**config.mk**
```make
export PLATFORM = ihp-sg13g2
export DESIGN_NAME = par_serial_gen_flat
export DESIGN_NICKNAME = d
export VERILOG_FILES = /design/src/rtl/ps_pkg.sv /design/src/rtl/par_serial_gen_if.sv /design/src/rtl/ps_hold_reg.sv /design/src/rtl/par_serial_gen.sv /design/src/flat_wrapper.sv
export SDC_FILE = /design/constraint.sdc
export NUM_CORES = 1
export LEC_CHECK = 0
export BUFFER_PORTS_ARGS = -buffer_cell sg13g2_buf_2
export CAP_MARGIN = 20
export CORE_AREA = 18 18 81 84
export DETAILED_ROUTE_END_ITERATION = 8
export DIE_AREA = 0 0 99 102
export GPL_TIMING_DRIVEN = 0
export PLACE_DENSITY_LB_ADDON = 0.25
export SLEW_MARGIN = 10
export SYNTH_ARGS = -nofsm -noshare
export SYNTH_HDL_FRONTEND = slang
export SYNTH_SLANG_ARGS = --single-unit
```
**constraint.sdc**
```tcl
create_clock -name clk_32f -period 1.41 [get_ports clk_32f]
set_clock_uncertainty 0.15 [all_clocks]
set_input_delay 0.141 -clock clk_32f [delete_from_list [all_inputs] [get_ports clk_32f]]
set_output_delay 0.141 -clock clk_32f [all_outputs]
set_load 0.03 [all_outputs]
```
**src/rtl/ps_pkg.sv**
```systemverilog
// Shared constants for the parallel-to-serial generator: default word width,
// default idle symbol and idle-counter width, plus a saturating increment helper.
package ps_pkg;

  localparam int         DEF_DATA_W   = 8;
  localparam logic [7:0] DEF_IDLE_SYM = 8'hBC;
  localparam int         IDLE_CNT_W   = 16;

  function automatic logic [IDLE_CNT_W-1:0] sat_inc(input logic [IDLE_CNT_W-1:0] value);
    return (&value) ? value : value + IDLE_CNT_W'(1);
  endfunction

endpackage

```
**src/rtl/par_serial_gen_if.sv**
```systemverilog
// Parallel word handshake between a word source (master) and the serializer (slave).
interface par_serial_gen_if
  import ps_pkg::*;
#(
  parameter int DATA_W = DEF_DATA_W
);

  logic              valid_in_PS;
  logic [DATA_W-1:0] data_in_PS;
  logic              ready_out_PS;

  modport master (
    output valid_in_PS,
    output data_in_PS,
    input  ready_out_PS
  );

  modport slave (
    input  valid_in_PS,
    input  data_in_PS,
    output ready_out_PS
  );

endinterface

```
**src/rtl/ps_hold_reg.sv**
```systemverilog
// One-entry hold buffer for accepted parallel words, with the ready/transfer logic.
module ps_hold_reg
  import ps_pkg::*;
#(
  parameter int DATA_W = DEF_DATA_W
) (
  input  logic              clk_32f,
  input  logic              reset,
  input  logic              load_edge,
  input  logic              word_valid,
  input  logic [DATA_W-1:0] word_data,
  output logic              word_ready,
  output logic              word_xfer,
  output logic              buf_full,
  output logic [DATA_W-1:0] buf_data
);

  logic              full_reg;
  logic              full_next;
  logic [DATA_W-1:0] data_reg;
  logic [DATA_W-1:0] data_next;

  // A load edge always frees the slot, so a word can be taken even when full.
  assign word_ready = !reset && (!full_reg || load_edge);
  assign word_xfer  = word_valid && word_ready;
  assign buf_full   = full_reg;
  assign buf_data   = data_reg;

  always_comb begin
    full_next = full_reg;
    data_next = data_reg;
    if (load_edge) begin
      // Held word drains to the shifter; an empty buffer lets the new word bypass.
      full_next = full_reg && word_xfer;
      if (full_reg && word_xfer) begin
        data_next = word_data;
      end
    end else if (word_xfer) begin
      full_next = 1'b1;
      data_next = word_data;
    end
  end

  always_ff @(posedge clk_32f) begin
    if (reset) begin
      full_reg <= 1'b0;
      data_reg <= '0;
    end else begin
      full_reg <= full_next;
      data_reg <= data_next;
    end
  end

endmodule

```
**src/rtl/par_serial_gen.sv**
```systemverilog
// Parallel-to-serial generator, MSB first, idle word fill when no data is held.
// Optional PS_IDLE_CNT_EN adds a saturating count of idle words sent (idle_count_PS).
module par_serial_gen
  import ps_pkg::*;
#(
  parameter int              DATA_W    = DEF_DATA_W,
  parameter logic [DATA_W-1:0] IDLE_WORD = DATA_W'(DEF_IDLE_SYM)
) (
  input  logic                  clk_32f,
  input  logic                  reset,
  par_serial_gen_if.slave       ps_bus,
  output logic                  data_out_PS,
  output logic                  word_start_PS,
  output logic                  idle_out_PS
`ifdef PS_IDLE_CNT_EN
  ,
  output logic [IDLE_CNT_W-1:0] idle_count_PS
`endif
);

  localparam int               CNT_W    = $clog2(DATA_W);
  localparam logic [CNT_W-1:0] CNT_LAST = CNT_W'(DATA_W - 1);

  logic [CNT_W-1:0]  cnt_reg;
  logic              first_reg;
  logic              load_edge;
  logic [DATA_W-1:0] shift_reg;
  logic              data_out_reg;
  logic              word_start_reg;
  logic              idle_out_reg;

  logic              word_ready;
  logic              word_xfer;
  logic              buf_full;
  logic [DATA_W-1:0] buf_data;
  logic [DATA_W-1:0] load_word;
  logic              sel_idle;

  // first_reg makes the first edge out of reset a load edge regardless of counter.
  assign load_edge = first_reg || (cnt_reg == CNT_LAST);

  ps_hold_reg #(
    .DATA_W (DATA_W)
  ) u_hold (
    .clk_32f    (clk_32f),
    .reset      (reset),
    .load_edge  (load_edge),
    .word_valid (ps_bus.valid_in_PS),
    .word_data  (ps_bus.data_in_PS),
    .word_ready (word_ready),
    .word_xfer  (word_xfer),
    .buf_full   (buf_full),
    .buf_data   (buf_data)
  );

  assign ps_bus.ready_out_PS = word_ready;

  always_comb begin
    load_word = IDLE_WORD;
    sel_idle  = 1'b1;
    if (buf_full) begin
      load_word = buf_data;
      sel_idle  = 1'b0;
    end else if (word_xfer) begin
      load_word = ps_bus.data_in_PS;
      sel_idle  = 1'b0;
    end
  end

  always_ff @(posedge clk_32f) begin
    if (reset) begin
      cnt_reg        <= '0;
      first_reg      <= 1'b1;
      shift_reg      <= '0;
      data_out_reg   <= 1'b0;
      word_start_reg <= 1'b0;
      idle_out_reg   <= 1'b0;
    end else if (load_edge) begin
      // MSB goes straight to the output register; the rest waits in the shifter.
      cnt_reg        <= '0;
      first_reg      <= 1'b0;
      data_out_reg   <= load_word[DATA_W-1];
      shift_reg      <= {load_word[DATA_W-2:0], 1'b0};
      word_start_reg <= 1'b1;
      idle_out_reg   <= sel_idle;
    end else begin
      cnt_reg        <= cnt_reg + CNT_W'(1);
      data_out_reg   <= shift_reg[DATA_W-1];
      shift_reg      <= {shift_reg[DATA_W-2:0], 1'b0};
      word_start_reg <= 1'b0;
    end
  end

  assign data_out_PS   = data_out_reg;
  assign word_start_PS = word_start_reg;
  assign idle_out_PS   = idle_out_reg;

`ifdef PS_IDLE_CNT_EN
  logic [IDLE_CNT_W-1:0] idle_cnt_reg;

  always_ff @(posedge clk_32f) begin
    if (reset) begin
      idle_cnt_reg <= '0;
    end else if (load_edge && sel_idle) begin
      idle_cnt_reg <= sat_inc(idle_cnt_reg);
    end
  end

  assign idle_count_PS = idle_cnt_reg;
`endif

endmodule

```
**src/flat_wrapper.sv**
```systemverilog
// flat-port wrapper written by rule: the top's interface ports become plain ports
module par_serial_gen_flat import ps_pkg::*;
#(
  parameter int              DATA_W    = DEF_DATA_W,
  parameter logic [DATA_W-1:0] IDLE_WORD = DATA_W'(DEF_IDLE_SYM)
)
  (clk_32f, reset, data_out_PS, word_start_PS, idle_out_PS, ps_bus_valid_in_PS, ps_bus_data_in_PS, ps_bus_ready_out_PS);
  par_serial_gen_if #(.DATA_W(DATA_W)) ps_bus_i ();
  input  logic clk_32f;
  input  logic reset;
  output logic data_out_PS;
  output logic word_start_PS;
  output logic idle_out_PS;
  input wire logic [$bits(ps_bus_i.valid_in_PS)-1:0] ps_bus_valid_in_PS;
  input wire logic [$bits(ps_bus_i.data_in_PS)-1:0] ps_bus_data_in_PS;
  output wire logic [$bits(ps_bus_i.ready_out_PS)-1:0] ps_bus_ready_out_PS;
  assign ps_bus_i.valid_in_PS = ps_bus_valid_in_PS;
  assign ps_bus_i.data_in_PS = ps_bus_data_in_PS;
  assign ps_bus_ready_out_PS = ps_bus_i.ready_out_PS;
  par_serial_gen #(.DATA_W(DATA_W), .IDLE_WORD(IDLE_WORD)) u_core (.clk_32f(clk_32f), .reset(reset), .ps_bus(ps_bus_i), .data_out_PS(data_out_PS), .word_start_PS(word_start_PS), .idle_out_PS(idle_out_PS));
endmodule
```
==> metrics.cfg, run 1 <==
[status]
status=finished clean

[drt]
drt-pass1-iter-count=4
route.vias.total=875
ant_nets=0
drc_errors=0
vias_per_cell=5.24
wire_per_inst_microns=20.2
drtIter0Drc=43
wirelength_microns=3370

[power_and_ir_drop]
pwr-share-comb=0.106
swShare=0.168
power_density_nw_per_um2=513
ir_drop_uv=4700
p_seq_frac=0.731
total_power_mw=1.27
internal_power_mw=1.06
clockPowerShare=0.163
power_switching_mw=0.213
power.leakage_nw=106

[placement]
globalplace.congestion=0.455
dp_cells=162
dpl-instance-area_sq_um=2390
port_buffers=13
hpwl_microns=2650
place_ws_ns=0.100

[floorplan]
fp.dieH_microns=102
taps=0
fp.dieArea_sq_um=10100
start_util=0.513
rows=17
io_pins=15
core_area_sq_um=4010
fp.dieW_microns=99

[worst_setup_path]
cp_num_buf_inv=5
critPathLaunchType=input port
arrival_ns=1.02
cp_slowest_stage_delay_ns=0.34
cp_max_fo=8
worstSetupEndpointType=output port
cpMaxStageDelayCell=dlygate4sd3_1
critical_path.top_delay_family=buffers and inverters
path_class=input port to output port
cp_cell_sequence=dlygate4sd3_1 > buf_1 > buf_1 > buf_4 > a21oi_1 > buf_2
cp.required_ns=1.12
cp_common_cell=buf_1

[clocking]
cts_made_buffers=5
cts_num_sinks=23
path_clk_slew_ns=0.07
clock_latency_ns=0.20
cts_buffer_depth=2
root_buffer=buf_2
htreeDepth=2
cts_tree=built

[timing]
post-route-min-period_ns=1.31
worst_slew_pin_slew_ns=0.181
fanout_violations=0
fmax_mhz=763
worst_slack_ns=0.0990
rsz0062_at_grt=no
finalSetupViolations=0
relSlewSlack=0.928
holdWs_ns=0.0431
finalMaxSlewViolations=0
fin_tns_setup_ns=0
hold_violations=0
period_share=0.930

[finish]
largest_reg_flops=8
drive_gt1_frac=0.156
finalNetCount=179
final_core_util=0.618
area_growth_pct=20.5
final_common_cell=tiehi
stdcell_count=167
final_cell_mix=23 x tiehi, 21 x dfrbpq_1, 18 x nor2b_1, 18 x buf_2, 12 x buf_1
diodes=0
post-route-cell-area_sq_um=2480

[global_routing]
busiest_layer=Metal2
grt-ovfl-total=0
metal3_usage=0.0847
grt_max_degree=9
use_metal4=0.000470
grt_pass1_vias=958
grt_use_total=0.0539
antenna_found_initial=0
grt_pass1_wl_microns=5840
metal2_usage=0.135

[synthesis]
syn_area_per_cell_sq_um=17.3
ys_seq_elements=23
yosysSeqAreaShare=0.548
synth.cell_area_sq_um=2060
syn_inst=119
synth.distinct_cells=19
yosys_warnings=1

[flow_run]
drv_cap=0

[min_path]
min_path_type=input port to flip-flop

[cells by family (layout without fill, tap and decap cells)]
| group | after synthesis | count (layout) | share of synthesized area |
|---|---|---|---|
| AOI/OAI and AO/OA | 18 | 18 | 0.0926 |
| xor gates and xnor gates | 2 | 2 | 0.0141 |
| buffers and inverters | 16 | 42 | 0.0556 |
| DFF | 23 | 23 | 0.548 |
| muxes | 9 | 9 | 0.0794 |
| other | 1 | 23 | 0.00353 |
| and+or+nand+nor | 50 | 50 | 0.207 |
[per-layer routing]
| metal | routed length, microns | vias to the layer above |
|---|---|---|
| Metal1 | - | 481 |
| Metal2 | 1940 | 382 |
| Metal3 | 1410 | 12 |
| Metal4 | 23 | 0 |
| Metal5 | 0 | - |
[power groups by stage]
stage	registers [mW]	clock network (mW)	logic, mW
finish	0.928	0.207	0.135
floorplan	0.944	0	0.0862
global route	0.928	0.241	0.151
CTS	0.925	0.216	0.133
global placement	0.941	0	0.120
detailed placement	0.942	0	0.129
[final timing paths]
check             slack, ns                         to  cells past startpoint            startpoint
hold / removal         0.04  u_core.u_hold.buf_data[2]                      3  ps_bus_data_in_PS[2]
hold reg to reg        0.12          u_core.cnt_reg[0]                      1     u_core.cnt_reg[0]
setup / recovery        0.1        ps_bus_ready_out_PS                      6                 reset
setup reg to reg       0.24        u_core.shift_reg[4]                      6     u_core.cnt_reg[0]
[worst register-to-register path: stages (launching register included)]
cell and delay [ns]:
dfrbpq_2 0.20, and2_1 0.10, a21oi_2 0.14, buf_1 0.12
buf_1 0.16, nand2b_1 0.11, a21oi_1 0.07
[cells in the mapped netlist]
cell | count | share of area
a21oi_2 | 1 | 0.0071
nand2b_1 | 5 | 0.022
dfrbpq_1 | 23 | 0.55
mux2_1 | 9 | 0.079
buf_1 | 10 | 0.035
nor3_1 | 6 | 0.026
nor2b_1 | 18 | 0.079
nor2_1 | 11 | 0.039
nand2_1 | 7 | 0.025
a21oi_1 | 8 | 0.035
a22oi_1 | 6 | 0.032
tiehi | 1 | 0.0035
inv_1 | 5 | 0.013
a221oi_1 | 2 | 0.014
o21ai_1 | 1 | 0.0044
buf_4 | 1 | 0.0071
or3_1 | 1 | 0.0062
and2_1 | 2 | 0.0088
xnor2_1 | 2 | 0.014
[cell type report]
| cell class | instances | area [sq um] |
|---|---|---|
| Fill cell | 217 | 1530 |
| Sequential cell | 23 | 1130 |
| Multi-Input combinational cell | 79 | 807 |
| Timing Repair Buffer | 22 | 221 |
| Tie cell | 23 | 167 |
| Buffer | 9 | 72.6 |
| Clock buffer | 5 | 45.4 |
| Inverter | 5 | 27.2 |
| Clock inverter | 1 | 5.44 |
[timing repair]
item | in CTS | in global routing
endpoints found under the setup margin | 1 | 1
hold endpoints to repair | 1 | 0
gates resized for setup | 4 | 6
setup buffers | 0 | 0
hold buffers | 1 | 0
Note: power is estimated with default switching activity, not from simulation.
==> run 2, diff against run 1 <==
--- a/config.mk
+++ b/config.mk
@@ -8,6 +8,7 @@
 export BUFFER_PORTS_ARGS = -buffer_cell sg13g2_buf_2
 export CAP_MARGIN = 20
 export CORE_AREA = 18 18 81 84
+export CTS_BUF_LIST = sg13g2_buf_8
 export DETAILED_ROUTE_END_ITERATION = 8
 export DIE_AREA = 0 0 99 102
 export GPL_TIMING_DRIVEN = 0
==> run 2 against run 1 <==
Net effect: routed wire length is 2.0% higher; critical path type is now flip-flop to output port; highest routed layer unchanged; register-to-register slack hardly changed; sequential power is 0.8% higher; critical endpoint unchanged.
==> metrics.cfg, run 2 (synthesis results as in run 1) <==
[worst_setup_path]
r2r_slack_ns=0.24  ; about the same
critical_path.top_delay_family=buffers and inverters
r2r-end=u_core.shift_reg[5]
rr_worst_depth=7  ; +1
worstSetupEndpointType=output port
cp_max_fo=8  ; unchanged
cp.required_ns=1.12  ; about the same
arrival_ns=1.02  ; about the same
cp_num_buf_inv=5  ; unchanged
cp_slowest_stage_delay_ns=0.19  ; -0.15 ns
r2r_start=u_core.u_hold.buf_full
cp_cell_sequence=buf_1 > buf_2 > buf_1 > buf_4 > a21oi_1 > buf_2
path_class=flip-flop to output port
critPathLaunchType=flip-flop
cpMaxStageDelayCell=dfrbpq_1

[drt]
wl_metal3_microns=1400  ; -0.99%
route.vias.total=892  ; +1.9%
vias_per_cell=5.31  ; +1.3%
highest_layer=Metal4
wl_metal4_microns=85  ; +270%
wire_per_inst_microns=20.5  ; +1.4%
wl_metal2_microns=1960  ; +1.0%
drtIter0Drc=49  ; +14%
wirelength_microns=3440  ; +2.0%
drt-pass1-iter-count=4  ; unchanged
ant_nets=0  ; unchanged
drc_errors=0  ; unchanged

[floorplan]
io_pins=15  ; unchanged
start_util=0.513  ; unchanged
taps=0  ; unchanged
fp.dieArea_sq_um=10100  ; unchanged
rows=17  ; unchanged
core_area_sq_um=4010  ; unchanged
fp.dieH_microns=102  ; unchanged
fp.dieW_microns=99  ; unchanged

[placement]
globalplace.congestion=0.455  ; unchanged
dp_cells=162  ; unchanged
port_buffers=13  ; unchanged
dpl-instance-area_sq_um=2390  ; unchanged
hpwl_microns=2650  ; unchanged

[power_and_ir_drop]
clockPowerShare=0.283  ; +0.120
pwr-share-comb=0.089  ; -0.017
swShare=0.159  ; -0.00897
power_switching_mw=0.236  ; +11%
power.leakage_nw=104  ; -2.5%
power_density_nw_per_um2=589  ; +15%
ir_drop_uv=3340  ; -29%
internal_power_mw=1.25  ; +18%
p_seq_frac=0.628  ; -0.103

[timing]
fanout_violations=0  ; unchanged
rsz0062_at_grt=no
fmax_mhz=763  ; about the same
finalMaxSlewViolations=0  ; unchanged
fin_tns_setup_ns=0  ; unchanged
finalSetupViolations=0  ; unchanged
relSlewSlack=0.930  ; +0.00164
hold_violations=0  ; unchanged
holdWs_ns=0.0457  ; +0.00258 ns
post-route-min-period_ns=1.31  ; -0.000544 ns
worst_slew_pin_slew_ns=0.176  ; -0.00411 ns
period_share=0.929  ; about the same

[min_path]
hold_depth=2  ; -1
hp-start=reset
min_path_type=input port to flip-flop
worst_hold_path.endpoint=u_core.first_reg

[clocking]
clock_latency_ns=0.14  ; -0.06 ns
path_clk_slew_ns=0.03  ; -0.04 ns
cts_buffer_depth=2  ; unchanged
htreeDepth=2  ; unchanged
cts_num_sinks=23  ; unchanged
cts_tree=built
root_buffer=buf_8
cts_made_buffers=5  ; unchanged

[global_routing]
grt_pass1_wl_microns=5880  ; +0.62%
grt_use_total=0.0550  ; +0.00104
antenna_found_initial=0  ; unchanged
grt_pass1_vias=945  ; -1.4%
grt-ovfl-total=0  ; unchanged
grt_max_degree=9  ; unchanged

[finish]
final_cell_mix=23 x dfrbpq_1, 23 x tiehi, 18 x nor2b_1, 15 x buf_1, 15 x buf_2
drive_gt1_frac=0.137  ; -0.0188
diodes=0  ; unchanged
stdcell_count=168  ; +0.60%
finalNetCount=180  ; +0.56%
largest_reg_flops=8  ; unchanged
post-route-cell-area_sq_um=2530  ; +2.0%
area_growth_pct=22.9

[flow_run]
drv_cap=0  ; unchanged

[status]
status=finished clean

## run 2: cell count changes in the layout (fill, tap and decap cells not counted), sizes merged
cell / change
buf: +2
dlygate4sd3: -1
## run 2: worst register-to-register path, stage by stage, from the launching register on
cell	delay [ns]
dfrbpq_1	0.19
buf_1	0.11
buf_2	0.14
buf_1	0.12
buf_4	0.13
a22oi_1	0.08
nand2b_1	0.06
a21oi_1	0.06
## run 2: layout make-up
type / instances / area (sq um)
multi-input cells: 79 / 807
tie cells: 23 / 167
clock buffers: 5 / 118
repair buffers: 21 / 187
flip-flops and latches: 23 / 1130
fillers: 219 / 1480
inverters: 5 / 27.2
clock inverters: 1 / 5.44
plain buffers: 11 / 87.1
## run 2: how the worst max path moves through the flow
stage / startpoint / endpoint / slack (ns) / cells after the start
2_1_floorplan: u_core.cnt_reg[0] / ps_bus_ready_out_PS / 0.35 / 4
4_1_cts: u_core.u_hold.buf_full / ps_bus_ready_out_PS / 0.01 / 6
3_5_place_dp: u_core.u_hold.buf_full / u_core.shift_reg[5] / 0.10 / 7
5_1_grt: u_core.cnt_reg[0] / ps_bus_ready_out_PS / 0.0003 / 6
6_report: u_core.u_hold.buf_full / ps_bus_ready_out_PS / 0.1 / 6
3_3_place_gp: u_core.u_hold.buf_full / ps_bus_ready_out_PS / 0.27 / 4
## run 2: metrics by stage
| stage | total power [mW] | worst slack (ns) | utilization |
|---|---|---|---|
| CTS | 1.50 | 0.0105 | 0.628 |
| detailed placement | 1.07 | 0.100 | 0.596 |
| finish | 1.49 | 0.0996 | 0.630 |
| global route | 1.55 | 0.000257 | 0.630 |
| floorplan | 1.03 | 0.352 | - |
| global placement | 1.06 | 0.272 | 0.582 |
## run 2: routing by layer
metal,vias up,track usage
Metal5,-,0
Metal4,0,0.00141
Metal3,15,0.0806
Metal2,390,0.144
Metal1,487,-
## run 2: power by group through the flow
stage / clock network (mW) / registers (mW) / logic (mW)
final: 0.421 / 0.935 / 0.133
after global routing: 0.460 / 0.937 / 0.149
after CTS: 0.432 / 0.935 / 0.131
after detailed placement: 0 / 0.942 / 0.129
after global placement: 0 / 0.941 / 0.120
after floorplan: 0 / 0.944 / 0.0862
## run 2: repair_timing
action	CTS	global route
endpoints found under the setup margin	1	1
setup buffers	0	0
gates resized for setup	1	3
hold buffers	0	0
pin swaps	0	0
==> run 3, diff against run 2 <==
--- a/config.mk
+++ b/config.mk
@@ -7,10 +7,9 @@
 export LEC_CHECK = 0
 export BUFFER_PORTS_ARGS = -buffer_cell sg13g2_buf_2
 export CAP_MARGIN = 20
-export CORE_AREA = 18 18 81 84
+export CORE_UTILIZATION = 30
 export CTS_BUF_LIST = sg13g2_buf_8
 export DETAILED_ROUTE_END_ITERATION = 8
-export DIE_AREA = 0 0 99 102
 export GPL_TIMING_DRIVEN = 0
 export PLACE_DENSITY_LB_ADDON = 0.25
 export SLEW_MARGIN = 10
==> run 3 against run 2 <==
Net effect: critical path depth unchanged; count of clock-buffer cells in the layout unchanged; design area up 0.43%; critical path type unchanged; first-iteration DRC count up 16%; maximum frequency up 1.4%; via count down 1.2%; global-route usage down 1.6 points; sequential power about the same; combinational power about the same; worst setup slack better by 0.018 ns; core utilization down 24 points.
==> metrics.cfg, run 3 (synthesis results as in run 1) <==
[status]
status=finished clean

[worst_setup_path]
critPathLaunchType=flip-flop
cp_cell_sequence=and2_1 > a21oi_2 > buf_1 > buf_4 > a21oi_1 > buf_2
worstSetupEndpointType=output port
cp_num_buf_inv=3  ; -2
arrival_ns=1.00  ; -0.02 ns
cp.required_ns=1.12  ; about the same
cp_max_fo=8  ; unchanged
cpMaxStageDelayCell=dfrbpq_1
path_class=flip-flop to output port
r2r_slack_ns=0.26  ; +0.02 ns
cp_slowest_stage_delay_ns=0.19  ; about the same
critical_path.top_delay_family=buffers and inverters

[timing]
fin_tns_setup_ns=0  ; unchanged
worst_slew_pin_slew_ns=0.186  ; +0.00915 ns
fmax_mhz=774  ; +1.4%
relSlewSlack=0.926  ; -0.00365
finalMaxSlewViolations=0  ; unchanged
post-route-min-period_ns=1.29  ; -0.0181 ns
fanout_violations=0  ; unchanged
worst_slack_ns=0.118  ; +0.0181 ns
finalSetupViolations=0  ; unchanged
period_share=0.917  ; -0.0129
hold_violations=0  ; unchanged
rsz0062_at_grt=no

[finish]
fillers=429  ; +96%
area_growth_pct=23.4
largest_reg_flops=8  ; unchanged
multi_input_area_sq_um=807  ; unchanged
post-route-cell-area_sq_um=2540  ; +0.43%
finalNetCount=180  ; unchanged
drive_gt1_frac=0.137  ; unchanged
stdcell_count=168  ; unchanged
diodes=0  ; unchanged
final_cell_mix=23 x dfrbpq_1, 23 x tiehi, 18 x nor2b_1, 15 x buf_1, 13 x buf_2
seq_area_sq_um=1130  ; unchanged

[global_routing]
grt_pass1_wl_microns=5740  ; -2.3%
antenna_found_initial=0  ; unchanged
grt-ovfl-total=0  ; unchanged
grt_max_degree=9  ; unchanged
grt_use_total=0.0388  ; -0.0162
grt_pass1_vias=929  ; -1.7%

[clocking]
cts_tree=built
cts_num_sinks=23  ; unchanged
cts_buffer_depth=2  ; unchanged
cts_made_buffers=5  ; unchanged
cts_hold_buf=0  ; unchanged
cts_setup_buffers=0  ; unchanged
clock_latency_ns=0.14  ; about the same
path_clk_slew_ns=0.03  ; about the same
root_buffer=buf_8
htreeDepth=2  ; unchanged

[power_and_ir_drop]
power_density_nw_per_um2=588  ; -0.23%
p_seq_frac=0.627  ; about the same
power.leakage_nw=256  ; +150%
clockPowerShare=0.284  ; about the same
ir_drop_uv=3490  ; +4.5%
pwr-share-comb=0.089  ; about the same
power_switching_mw=0.238  ; +0.67%
internal_power_mw=1.25  ; +0.10%
total_power_mw=1.49  ; +0.20%
swShare=0.160  ; +0.000746

[drt]
wire_per_inst_microns=21.0  ; +2.8%
route.vias.total=881  ; -1.2%
drtIter0Drc=57  ; +16%
vias_per_cell=5.24  ; -1.2%
drc_errors=0  ; unchanged
ant_nets=0  ; unchanged
drt-pass1-iter-count=4  ; unchanged
wirelength_microns=3540  ; +2.8%

[floorplan]
taps=0  ; unchanged
io_pins=15  ; unchanged
fp.dieW_microns=118  ; +19%
core_area_sq_um=6520  ; +62%
rows=21  ; +4
fp.dieH_microns=118  ; +15%
fp.dieArea_sq_um=13900  ; +37%
start_util=0.316  ; -0.197

[placement]
dp_cells=162  ; unchanged
port_buffers=13  ; unchanged
globalplace.congestion=0.455  ; about the same
dpl-instance-area_sq_um=2390  ; unchanged
place_ws_ns=0.0815  ; -0.0187 ns
hpwl_microns=2740  ; +3.3%

[flow_run]
drv_cap=0  ; unchanged

[min_path]
min_path_type=input port to flip-flop

==> run 3: worst register-to-register path: cells and delay by family, from the launching register on <==
family / cells / stage delay (ns)
and+or+nand+nor: 3 / 0.33
buffers and inverters: 2 / 0.25
DFF: 1 / 0.20
AOI/OAI and AO/OA: 1 / 0.10
==> run 3: layout make-up <==
| type | count | area share |
|---|---|---|
| Sequential cell | 23 | 0.444 |
| Multi-Input combinational cell | 79 | 0.318 |
| Tie cell | 23 | 0.0658 |
| Inverter | 5 | 0.0107 |
| Clock inverter | 1 | 0.00215 |
| Clock buffer | 5 | 0.0465 |
| Buffer | 11 | 0.0343 |
| Timing Repair Buffer | 21 | 0.0780 |
==> run 3: path summary, 6_finish.rpt <==
| kind | startpoint | depth (start not counted) | endpoint |
|---|---|---|---|
| worst min-delay path | reset | 2 | u_core.first_reg |
| worst max-delay path | u_core.cnt_reg[0] | 6 | ps_bus_ready_out_PS |
| worst max register to register | u_core.cnt_reg[0] | 6 | u_core.shift_reg[7] |
| worst min register to register | u_core.cnt_reg[0] | 1 | u_core.cnt_reg[0] |
==> run 3: power by group through the flow <==
stage	Combinational, mW	Sequential, mW	Clock, mW
floorplan	0.0862	0.944	0
CTS	0.132	0.935	0.438
detailed placement	0.131	0.942	0
global placement	0.122	0.941	0
finish	0.133	0.935	0.423
global route	0.150	0.936	0.464
==> run 3: routing by layer <==
metal	vias to the layer above	track usage	wire (microns)
Metal5	-	0	0
Metal1	489	-	-
Metal2	371	0.101	1860
Metal4	0	0	167
Metal3	21	0.0599	1510
==> run 3: repair_timing <==
item,4_1_cts,5_1_grt
pin swaps,0,0
setup endpoints to repair,1,1
resized for setup,2,4
==> run 3: stage by stage <==
| step | utilization | hold WS, ns |
|---|---|---|
| after global placement | 0.358 | 0.109 |
| after global routing | 0.389 | 0.0766 |
| final | 0.389 | 0.0632 |
| after floorplan | - | 0.100 |
| after CTS | 0.387 | 0.0643 |
| after detailed placement | 0.367 | 0.119 |
